$ cat src/rtl/muldiv_unit.sv
// Iterative RV32M multiply/divide unit beside the execute-stage ALU.
// Fixed 34-cycle start-to-done latency for every opcode.
module muldiv_unit #(
    parameter int XLEN = 32
) (
    input  logic            clk,
    input  logic            reset,
    input  logic            start,
    input  logic            kill,
    input  logic [4:0]      AluControl,
    input  logic [XLEN-1:0] a,
    input  logic [XLEN-1:0] b,
    output logic            busy,
    output logic            done,
    output logic [XLEN-1:0] result
);

    localparam int CNT_W = $clog2(XLEN);

    localparam logic [4:0] OP_MUL    = 5'b01011;
    localparam logic [4:0] OP_MULH   = 5'b01100;
    localparam logic [4:0] OP_MULHSU = 5'b01101;
    localparam logic [4:0] OP_MULHU  = 5'b01110;
    localparam logic [4:0] OP_DIV    = 5'b01111;
    localparam logic [4:0] OP_DIVU   = 5'b10000;
    localparam logic [4:0] OP_REM    = 5'b10001;
    localparam logic [4:0] OP_REMU   = 5'b10010;

    typedef enum logic [1:0] {
        S_IDLE,
        S_CALC,
        S_FIX,
        S_DONE
    } state_t;

    state_t            state_q, state_d;
    logic [CNT_W-1:0]  cnt_q, cnt_d;
    logic [4:0]        op_q, op_d;
    logic [XLEN-1:0]   ma_q, ma_d;
    logic [XLEN-1:0]   mb_q, mb_d;
    logic              sa_q, sa_d;
    logic              sb_q, sb_d;
    logic [2*XLEN-1:0] acc_q, acc_d;
    logic [XLEN:0]     rem_q, rem_d;
    logic [XLEN-1:0]   quo_q, quo_d;
    logic [XLEN-1:0]   result_q, result_d;

    logic              signed_a, signed_b;
    logic [XLEN-1:0]   mag_a, mag_b;
    logic [XLEN:0]     mul_sum, mul_add;
    logic [XLEN:0]     div_trial, div_diff;
    logic [2*XLEN-1:0] prod_fix;
    logic [XLEN-1:0]   quo_fix, rem_fix, fix_val;

    always_comb begin
        signed_a = (AluControl == OP_MULH) || (AluControl == OP_MULHSU) ||
                   (AluControl == OP_DIV)  || (AluControl == OP_REM);
        signed_b = (AluControl == OP_MULH) ||
                   (AluControl == OP_DIV)  || (AluControl == OP_REM);
    end

    assign mag_a = (signed_a && a[XLEN-1]) ? -a : a;
    assign mag_b = (signed_b && b[XLEN-1]) ? -b : b;

    // Shift-add: multiplier sits in the low half and is consumed LSB first.
    assign mul_sum = {1'b0, acc_q[2*XLEN-1:XLEN]} + {1'b0, ma_q};
    assign mul_add = acc_q[0] ? mul_sum : {1'b0, acc_q[2*XLEN-1:XLEN]};

    assign div_trial = {rem_q[XLEN-1:0], quo_q[XLEN-1]};
    assign div_diff  = div_trial - {1'b0, mb_q};

    assign prod_fix = (sa_q ^ sb_q) ? -acc_q : acc_q;
    assign quo_fix  = (mb_q == '0) ? '1 :
                      ((sa_q ^ sb_q) ? -quo_q : quo_q);
    // With a zero divisor the signed magnitude path rebuilds the dividend.
    assign rem_fix  = (mb_q == '0) ? (sa_q ? -ma_q : ma_q) :
                      (sa_q ? -rem_q[XLEN-1:0] : rem_q[XLEN-1:0]);

    always_comb begin
        fix_val = '0;
        case (op_q)
            OP_MUL:    fix_val = prod_fix[XLEN-1:0];
            OP_MULH,
            OP_MULHSU,
            OP_MULHU:  fix_val = prod_fix[2*XLEN-1:XLEN];
            OP_DIV,
            OP_DIVU:   fix_val = quo_fix;
            OP_REM,
            OP_REMU:   fix_val = rem_fix;
            default:   fix_val = '0;
        endcase
    end

    always_comb begin
        state_d  = state_q;
        cnt_d    = cnt_q;
        op_d     = op_q;
        ma_d     = ma_q;
        mb_d     = mb_q;
        sa_d     = sa_q;
        sb_d     = sb_q;
        acc_d    = acc_q;
        rem_d    = rem_q;
        quo_d    = quo_q;
        result_d = result_q;
        unique case (state_q)
            S_IDLE: begin
                if (start && !kill) begin
                    op_d    = AluControl;
                    ma_d    = mag_a;
                    mb_d    = mag_b;
                    sa_d    = signed_a & a[XLEN-1];
                    sb_d    = signed_b & b[XLEN-1];
                    acc_d   = {{XLEN{1'b0}}, mag_b};
                    rem_d   = '0;
                    quo_d   = mag_a;
                    cnt_d   = '0;
                    state_d = S_CALC;
                end
            end
            S_CALC: begin
                if (kill) begin
                    state_d = S_IDLE;
                end else begin
                    acc_d = {mul_add, acc_q[XLEN-1:1]};
                    if (!div_diff[XLEN]) begin
                        rem_d = div_diff;
                        quo_d = {quo_q[XLEN-2:0], 1'b1};
                    end else begin
                        rem_d = div_trial;
                        quo_d = {quo_q[XLEN-2:0], 1'b0};
                    end
                    cnt_d = cnt_q + CNT_W'(1);
                    if (cnt_q == CNT_W'(XLEN - 1))
                        state_d = S_FIX;
                end
            end
            S_FIX: begin
                if (kill) begin
                    state_d = S_IDLE;
                end else begin
                    result_d = fix_val;
                    state_d  = S_DONE;
                end
            end
            S_DONE: begin
                state_d = S_IDLE;
            end
        endcase
    end

    always_ff @(posedge clk) begin
        if (reset) begin
            state_q  <= S_IDLE;
            cnt_q    <= '0;
            op_q     <= '0;
            ma_q     <= '0;
            mb_q     <= '0;
            sa_q     <= 1'b0;
            sb_q     <= 1'b0;
            acc_q    <= '0;
            rem_q    <= '0;
            quo_q    <= '0;
            result_q <= '0;
        end else begin
            state_q  <= state_d;
            cnt_q    <= cnt_d;
            op_q     <= op_d;
            ma_q     <= ma_d;
            mb_q     <= mb_d;
            sa_q     <= sa_d;
            sb_q     <= sb_d;
            acc_q    <= acc_d;
            rem_q    <= rem_d;
            quo_q    <= quo_d;
            result_q <= result_d;
        end
    end

    assign busy   = (state_q != S_IDLE);
    assign done   = (state_q == S_DONE);
    assign result = result_q;

endmodule

$ cat config.mk
export PLATFORM = ihp-sg13g2
export DESIGN_NAME = muldiv_unit
export DESIGN_NICKNAME = d
export VERILOG_FILES = /design/src/rtl/muldiv_unit.sv
export SDC_FILE = /design/constraint.sdc
export NUM_CORES = 1
export LEC_CHECK = 0
export BUFFER_PORTS_ARGS = -buffer_cell sg13g2_buf_2
export CAP_MARGIN = 5
export CORE_MARGIN = 24
export CORE_UTILIZATION = 30
export CTS_BUF_LIST = sg13g2_buf_2 sg13g2_buf_4 sg13g2_buf_8
export DETAILED_ROUTE_END_ITERATION = 8
export PLACE_DENSITY = 0.46
export SYNTH_ARGS = -nofsm -noshare
export SYNTH_HDL_FRONTEND = slang
export SYNTH_SLANG_ARGS = --single-unit
$ cat constraint.sdc
create_clock -name clk -period 2.58 [get_ports clk]
set_input_delay 0.258 -clock clk [delete_from_list [all_inputs] [get_ports clk]]
set_output_delay 0.258 -clock clk [all_outputs]
set_load 0.02 [all_outputs]
==> run summary, run 1 <==
Status - finished, final reports clean
Seq/Total Area, Yosys - 32.5%
Post-synth top flop - dfrbpq_1
Starting DRC count in detailed routing - 1111
Die extent in x - 394 µm
Total power - 8.98 mW
Synth Cell Area - 35900 µm²
CTS hold repair buffers - 0
TAP cells - 0
Synth cell count leaders - 342 x buf_1, 308 x o21ai_1, 307 x nor2_1
Drc violations - 0
#FFs+latches synth - 238
Ant. Diodes - 0
Worst R2R End - result[25]
FMAX - 404 MHz
RePlAce Congestion - 0.517
Total global-route track usage - 8.68%
R2r setup slk - 0.10 ns
Maximum fanout along the worst path - 5
Pwr Density - 225 nW/µm²
IO Pins - 107
Row count - 90
TritonCTS clock tree - done
TritonCTS Sinks - 238
H-tree depth - 3
Routed wire length - 105000 µm
Overflow after GRT - 0
Setup Skew - 0.0184 ns
CP startpoint kind - flop
Top cell type's share of synthesized area - 32.5%
Count of different cell masters after synthesis - 35
Most common cell in the synthesized netlist - buf_1
Fin crit share - 96.0%
Cells on worst reg2reg path - 15
Final Setup Violations - 0
CP Data Arrival Time - 2.68 ns
Max_cap viols - 0
RSZ-0062 raised after global routing - true
Starting Density - 30.5%
Pin count of the biggest net entering global routing - 9
Max Slew Vio Count - 0
Endpoint of the worst setup timing path - result[25]
Worst Setup SP - acc_q[0]
WL Metal2 - 52200 µm
Share of cells above drive strength 1 - 7.72%
Mapped Avg Cell Area - 12.8 µm²
Final min period - 2.48 ns
Via density per instance - 6.25
Slew HR - 75.6%
Routed wl Metal3 - 50100 µm
First-pass GRT wire length - 152000 µm
Final #Nets - 3282
Initial antenna violation count - 0
VDD IR-drop max - 4610 µV
Core area - 118000 µm²
Die footprint - 155000 µm²
Area delta synth->final - 11.4%
Number of port buffers - 106
Overall via count from detail_route - 20083
Mapped Cells - 2810
Max Root-Sink Buffers - 3
Iteration count of the initial detailed-routing pass - 5
Die height - 394 µm
CP required - 2.78 ns
Hold Violations, Final - 0
Setup CP Type - reg2reg
Area contributors post-synth - dfrbpq_1 32%, xnor2_1 8.7%, o21ai_1 7.8%
Worst-path clk slew - 0.04 ns
Post-route antenna net violation count - 0
Max-fanout violation count - 0
Total CTS buffers - 40
Hold Path Class - in2reg
CP endpoint kind - flop
Metal4 routed WL - 2880 µm
Vias in the first global route - 20171
Worst r2r src - acc_q[0]
Ys Warns - 1
Clk Latency, worst-skew pair - 0.32 ns
Worst-Margin Slew - 0.612 ns
Clk root buf - buf_8
Pleak - 4950 nW
Final cell utilization of the core - 34.0%
Post-DP HPWL - 88100 µm
Post-DR wirelength/cell - 32.7 µm
Synth area leader - dfrbpq_1
## placed cells by master, fill, tap and decap left out, types with 11 or more instances in the layout
master,instances
nor4_1,31
nor3_1,70
a221oi_1,83
nand3_1,88
tiehi,238
buf_4,12
nand3b_1,21
nor2b_1,39
nand2b_1,52
nand4_1,38
inv_1,146
or2_1,35
and2_1,40
xor2_1,71
buf_1,331
dfrbpq_1,224
nor4_2,14
nand2_1,278
a21oi_1,203
or4_1,14
o21ai_1,308
and4_1,11
buf_2,141
dfrbpq_2,14
a22oi_1,66
nor2_1,306
xnor2_1,214
a21o_1,24
buf_8,47
## registers in the layout (all words and copies together), names as in the netlist
| signal | flops |
|---|---|
| acc_q | 64 |
| cnt_q | 5 |
| mb_q | 32 |
| rem_q | 32 |
| state_q | 2 |
| sa_q | 1 |
| op_q | 5 |
| ma_q | 32 |
| sb_q | 1 |
| quo_q | 32 |
| result | 32 |
## where the power goes
group / internal (mW) / total, mW / switching, mW
Clock: 1.21 / 2.30 / 1.08
Combinational: 0.518 / 1.39 / 0.874
Sequential: 5.17 / 5.30 / 0.124
## cell families after synthesis
family          synth area share, %
flops                          32.5
compound gates                 19.2
mux                            1.25
buf+inv                        9.95
simple gates                   25.6
other cells                  0.0202
xor+xnor                       11.5
## repair_timing
item / in CTS / in global routing
setup endpoints to repair: 2 / 46
pin swaps: 1 / 30
setup buffers: 1 / 26
resized for setup: 0 / 38
## layer usage
layer / up-vias / GRT usage [%] / part of all wire, %
Metal1: 10200 / - / -
Metal2: 9408 / 20.2 / 50
Metal3: 469 / 15.0 / 48
Metal4: 6 / 0.0352 / 2.7
Metal5: - / 0 / 0.018
## layout make-up
type,count,area [µm²]
sequential,238,11700
multi-input combinational,2057,20800
clock inverter,4,27.2
tie,238,1730
timing repair buffer,489,3970
inverter,145,789
fill,8027,77600
clock buffer,42,991
## how the worst min path moves through the flow
stage | slack (ns) | startpoint | depth (start not counted) | endpoint
after global placement | 0.32 | op_q[2] | 2 | op_q[2]
after floorplan | 0.29 | op_q[4] | 2 | op_q[4]
after CTS | 0.09 | AluControl[1] | 3 | op_q[1]
final | 0.14 | AluControl[1] | 3 | op_q[1]
after detailed placement | 0.32 | mb_q[0] | 2 | mb_q[0]
after global routing | 0.09 | AluControl[3] | 3 | op_q[3]
## metrics by stage
step,cell area (µm²),worst slack [ns],hold WS (ns),cells,TNS [ns]
after floorplan,37600,0.113,0.288,3047,0
after global placement,38600,0.00904,0.319,3141,0
after detailed placement,38600,-0.0127,0.321,3141,-0.0399
after CTS,39600,0.0135,0.0897,3188,0
after global routing,40000,-0.0842,0.0865,3213,-0.397
final,40000,0.102,0.141,3213,0
## critical path: stages (launching register included)
cell and delay [ns]:
dfrbpq_1 0.17, or4_1 0.23, nor4_2 0.16, and4_1 0.21
nand4_1 0.11, buf_2 0.12, nor4_2 0.20, nand4_1 0.20
buf_2 0.13, nor4_2 0.16, buf_1 0.16, or2_1 0.12
o21ai_1 0.07, a22oi_1 0.11, nand3_1 0.11, nor2b_1 0.10
Power figures use the tool's default switching activity.
==> inputs of run 2 (changes only) <==
--- a/config.mk
+++ b/config.mk
@@ -11,7 +11,7 @@
 export CORE_UTILIZATION = 30
 export CTS_BUF_LIST = sg13g2_buf_2 sg13g2_buf_4 sg13g2_buf_8
 export DETAILED_ROUTE_END_ITERATION = 8
-export PLACE_DENSITY = 0.46
+export PLACE_DENSITY = 0.45
 export SYNTH_ARGS = -nofsm -noshare
 export SYNTH_HDL_FRONTEND = slang
 export SYNTH_SLANG_ARGS = --single-unit
==> constraint.sdc (replaced) <==
create_clock -name clk -period 3.1 [get_ports clk]
set_input_delay 0.31 -clock clk [delete_from_list [all_inputs] [get_ports clk]]
set_output_delay 0.31 -clock clk [all_outputs]
set_load 0.02 [all_outputs]
==> run 2 against run 1 <==
Net effect: combinational power decreased by 23%; critical endpoint is now rem_q[1]; critical path type unchanged; maximum frequency decreased by 11%; setup slack improved by 0.21 ns; final cell count decreased by 4.0%; non-clock buffer count decreased by 129; highest routed layer unchanged.
==> run summary, run 2 (synthesis gave the netlist of run 1 again) <==
Die extent in x - 394 µm
Total CTS buffers - 40
Die footprint - 155000 µm²
FMAX - 359 MHz
Core area - 118000 µm²
Final min period - 2.79 ns
CP cell instances - buf_1, nor2b_1, nor4_1, nand2_1, a21oi_1, nor4_1, buf_1, o21ai_1, nand4_1, nand4_1, mux2_1, nand2_1, buf_2, buf_2, nor2_1, xnor2_1, o21ai_1
Post-cts sizing count - 0
Max Root-Sink Buffers - 3
Vias in the first global route - 19905
Overall via count from detail_route - 19538
Reg power frac - 59.7%
CP required - 3.28 ns
Slowest cell on crit path - dfrbpq_1
Worst-Margin Slew - 0.621 ns
Pin count of the biggest net entering global routing - 9
Iteration count of the initial detailed-routing pass - 5
Setup CP Type - reg2reg
IO Pins - 107
Post-DP HPWL - 90500 µm
Max-fanout violation count - 0
Maximum fanout along the worst path - 8
Die height - 394 µm
Total power - 7.40 mW
H-tree depth - 3
Multi-input logic area - 20600 µm²
Clock power frac - 25.8%
VDD IR-drop max - 4900 µV
Ant. Diodes - 0
TAP cells - 0
Final cell utilization of the core - 32.9%
Worst R2R End - rem_q[1]
Max Slew Vio Count - 0
CP startpoint kind - flop
Status - finished, final reports clean
Most flop-heavy register - acc_q
Storage cell area - 11700 µm²
Fill count - 8025
TritonCTS Sinks - 238
Worst r2r src - rem_q[4]
Drc violations - 0
RePlAce Congestion - 0.538
Pwr Density - 191 nW/µm²
Slew HR - 75.3%
Worst-path clk slew - 0.03 ns
Switch share - 23.1%
Cells on worst reg2reg path - 17
TritonCTS clock tree - done
Worst hold margin - 0.193 ns
Total global-route track usage - 8.90%
Setup Skew - 0.0225 ns
Final #Nets - 3153
Number of port buffers - 106
CP Data Arrival Time - 2.97 ns
Row count - 90
Share of cells above drive strength 1 - 5.83%
Largest stage delay, worst path - 0.29 ns
Clk root buf - buf_8
Worst Setup SP - rem_q[4]
Post-place setup slack - 0.221 ns
Post-CTS Setup Repair Bufs - 0
Via density per instance - 6.33
CTS hold repair buffers - 0
Starting DRC count in detailed routing - 1212
Post-DR wirelength/cell - 34.7 µm
Overflow after GRT - 0
Max reg flops - 64
Max_cap viols - 0
Endpoint of the worst setup timing path - rem_q[1]
Fin crit share - 89.9%
First-pass GRT wire length - 155000 µm
CP endpoint kind - flop
Clk Latency, worst-skew pair - 0.33 ns
Commonest non-fill, non-tap cell in the layout - o21ai_1
Sw power - 1.71 mW
Initial antenna violation count - 0
RSZ-0062 raised after global routing - false
Post-route antenna net violation count - 0
Pleak - 5020 nW
Final Setup Violations - 0
Hold Path Class - in2reg
Setup_tns - 0 ns
Internal power contribution - 5.68 mW
Area delta synth->final - 7.80%
Final worst setup slack - 0.313 ns
R2r setup slk - 0.31 ns
Routed wire length - 107000 µm
Starting Density - 30.5%
Hold Violations, Final - 0
Combinational share of power - 14.4%
Most frequent cells in the layout - 308 x o21ai_1, 307 x nor2_1, 279 x nand2_1
==> run 2: cell count changes in the layout (fill, tap and decap cells not counted), sizes merged <==
cell,change
inv,+1
buf,-129
==> run 2: area by class of cell <==
cell class / count / area share (%)
multi-input cells: 2057 / 53.4
flip-flops and latches: 238 / 30.1
repair buffers: 360 / 7.33
tie cells: 238 / 4.47
clock buffers: 42 / 2.56
inverters: 145 / 2.04
clock inverters: 5 / 0.0797
==> run 2: power by group through the flow <==
stage                     logic [mW]  registers, mW  clock network [mW]
after detailed placement        1.06           4.47                   0
after floorplan                0.818           4.36                   0
after global routing            1.19           4.43                2.06
after CTS                       1.06           4.42                1.94
after global placement          1.05           4.46                   0
final                           1.07           4.42                1.91
==> run 2: through the flow <==
step,instances,instance area (µm²)
detailed placement,3036,37600
global route,3085,38700
finish,3085,38700
floorplan,3047,37600
CTS,3083,38700
global placement,3036,37600
==> run 2: worst max-delay path: cells and delay by family (launching register included) <==
family,cells,cell delay [ns]
xor+xnor,1,0.10
mux,1,0.19
flops,1,0.29
buf+inv,4,0.68
compound gates,3,0.49
simple gates,8,0.91
==> run 2: worst min path at each step <==
stage | start | endpoint | slack [ns] | cells past startpoint
3_5_place_dp | acc_q[61] | acc_q[61] | 0.31 | 2
2_1_floorplan | op_q[4] | op_q[4] | 0.29 | 2
4_1_cts | AluControl[2] | op_q[2] | 0.14 | 3
6_report | AluControl[1] | op_q[1] | 0.19 | 3
3_3_place_gp | acc_q[61] | acc_q[61] | 0.30 | 2
5_1_grt | AluControl[0] | op_q[0] | 0.14 | 3
==> run 2: layer usage <==
layer / wire, µm / vias up / GRT usage, % / part of all wire [%]
Metal2: 49800 / 9097 / 19.6 / 46
Metal4: 3610 / 4 / 0.0920 / 3.4
Metal1: - / 9928 / - / -
Metal5: 52 / - / 0 / 0.049
Metal3: 53700 / 509 / 16.2 / 50
==> inputs of run 3 (changes only) <==
--- a/config.mk
+++ b/config.mk
@@ -7,6 +7,7 @@
 export LEC_CHECK = 0
 export BUFFER_PORTS_ARGS = -buffer_cell sg13g2_buf_2
 export CAP_MARGIN = 5
+export CORE_ASPECT_RATIO = 1.25
 export CORE_MARGIN = 24
 export CORE_UTILIZATION = 30
 export CTS_BUF_LIST = sg13g2_buf_2 sg13g2_buf_4 sg13g2_buf_8
==> run 3 against run 2 <==
Net effect: clock-buffer cell count is the same; clock power is essentially flat; hold slack lost 0.015 ns; largest cell class unchanged; register-to-register slack lost 0.06 ns; power shrank 0.15%; final cell count is the same; cell area grew 0.13%; via count grew 0.72%; sequential share of layout area is essentially flat.
==> run summary, run 3 (synthesis gave the netlist of run 1 again) <==
Status - finished, final reports clean
# placed instances - 3038
Total CTS buffers - 40
Starting DRC count in detailed routing - 1315
Area delta synth->final - 7.93%
Maximum fanout along the worst path - 8
Slew HR - 69.7%
CP cell instances - buf_2, or4_1, nor3_1, nand4_1, nand2b_1, nor3_1, nand2b_1, o21ai_1, xnor2_1, nand2_1, o21ai_1, a221oi_1, a21oi_1
CP endpoint kind - flop
TAP cells - 0
Slowest cell on crit path - nand4_1
Max Root-Sink Buffers - 3
Metal4 routed WL - 5480 µm
CP delay by family, top - simple AND/OR/NAND/NOR gates
Ant. Diodes - 0
Routed wl Metal3 - 45200 µm
Fin crit share - 91.9%
Die height - 435 µm
Cell Area, Placed - 37700 µm²
Final Setup Violations - 0
TritonCTS clock tree - done
Post-place setup slack - 0.288 ns
Core area - 118000 µm²
Initial antenna violation count - 2
FMAX - 351 MHz
Iteration count of the initial detailed-routing pass - 5
RePlAce Congestion - 0.502
Setup_tns - 0 ns
Max Slew Vio Count - 0
Drc violations - 0
WL Metal2 - 53800 µm
Clk Latency, worst-skew pair - 0.32 ns
Worst-path clk slew - 0.04 ns
Number of port buffers - 106
Buf+Inv Stages, Crit Path - 1
Largest stage delay, worst path - 0.35 ns
Post-route antenna net violation count - 0
Max_cap viols - 0
Worst Setup SP - rem_q[15]
Worst hold margin - 0.178 ns
Post-cts sizing count - 0
VDD IR-drop max - 13900 µV
Die extent in x - 357 µm
Max-fanout violation count - 0
Die footprint - 155000 µm²
Via density per instance - 6.38
Most flop-heavy register - acc_q
First-pass GRT wire length - 152000 µm
Worst r2r src - rem_q[15]
CP required - 3.29 ns
Routed wire length - 104000 µm
Pleak - 5030 nW
Starting Density - 30.4%
Overall via count from detail_route - 19679
Worst-Margin Slew - 0.761 ns
Setup Skew - 0.0156 ns
Vias in the first global route - 19514
Final min period - 2.85 ns
Hold Path Class - in2reg
Post-DR wirelength/cell - 33.9 µm
Final #Nets - 3153
Clk root buf - buf_8
CP Data Arrival Time - 3.04 ns
Post-CTS Setup Repair Bufs - 0
Row count - 101
TritonCTS Sinks - 238
RSZ-0062 raised after global routing - false
Overflow after GRT - 0
Pin count of the biggest net entering global routing - 9
Post-DP HPWL - 87000 µm
Fin cells - 3085
CTS hold repair buffers - 0
Commonest non-fill, non-tap cell in the layout - o21ai_1
CP startpoint kind - flop
Total global-route track usage - 8.66%
Hold Violations, Final - 0
Post-route cell area - 38700 µm²
Hold Startpoint - AluControl[4]
Setup CP Type - reg2reg
H-tree depth - 3
Final worst setup slack - 0.250 ns
Max reg flops - 64
Pwr Density - 191 nW/µm²
Most frequent cells in the layout - 308 x o21ai_1, 307 x nor2_1, 279 x nand2_1
Share of cells above drive strength 1 - 5.96%
IO Pins - 107
## run 3: per-stage QoR
step | power [mW] | utilization (%)
2_1_floorplan | 5.18 | -
3_3_place_gp | 5.52 | 32.0
3_5_place_dp | 5.53 | 32.0
4_1_cts | 7.41 | 32.8
5_1_grt | 7.68 | 32.8
6_report | 7.39 | 32.8
## run 3: worst min-delay path: stages
cell	delay [ns]
buf_2	0.07
nand2_1	0.04
a21oi_1	0.05
## run 3: metal layers
metal / part of all wire [%] / GRT usage, %
Metal2: 51 / 21.6
Metal3: 43 / 13.4
Metal4: 5.2 / 0.372
Metal5: 0.029 / 0
## run 3: path summary, 6_finish.rpt
| path | end | slack, ns | depth (start not counted) |
|---|---|---|---|
| worst max-delay path | result[30] | 0.25 | 13 |
| worst min-delay path | op_q[4] | 0.18 | 3 |
| worst max register to register | result[30] | 0.25 | 13 |
| worst min register to register | acc_q[52] | 0.32 | 2 |
## run 3: cell type report
| type | instances | area (µm²) |
|---|---|---|
| Inverter | 145 | 789 |
| Sequential cell | 238 | 11700 |
| Fill cell | 8152 | 79300 |
| Tie cell | 238 | 1730 |
| Clock inverter | 5 | 30.8 |
| Clock buffer | 42 | 991 |
| Timing Repair Buffer | 360 | 2880 |
| Multi-Input combinational cell | 2057 | 20600 |
## run 3: power breakdown
part	internal, mW	switching, mW	total (mW)
Sequential	4.30	0.111	4.41
Clock	1.01	0.885	1.90
Combinational	0.380	0.700	1.08
Total	5.69	1.70	7.39
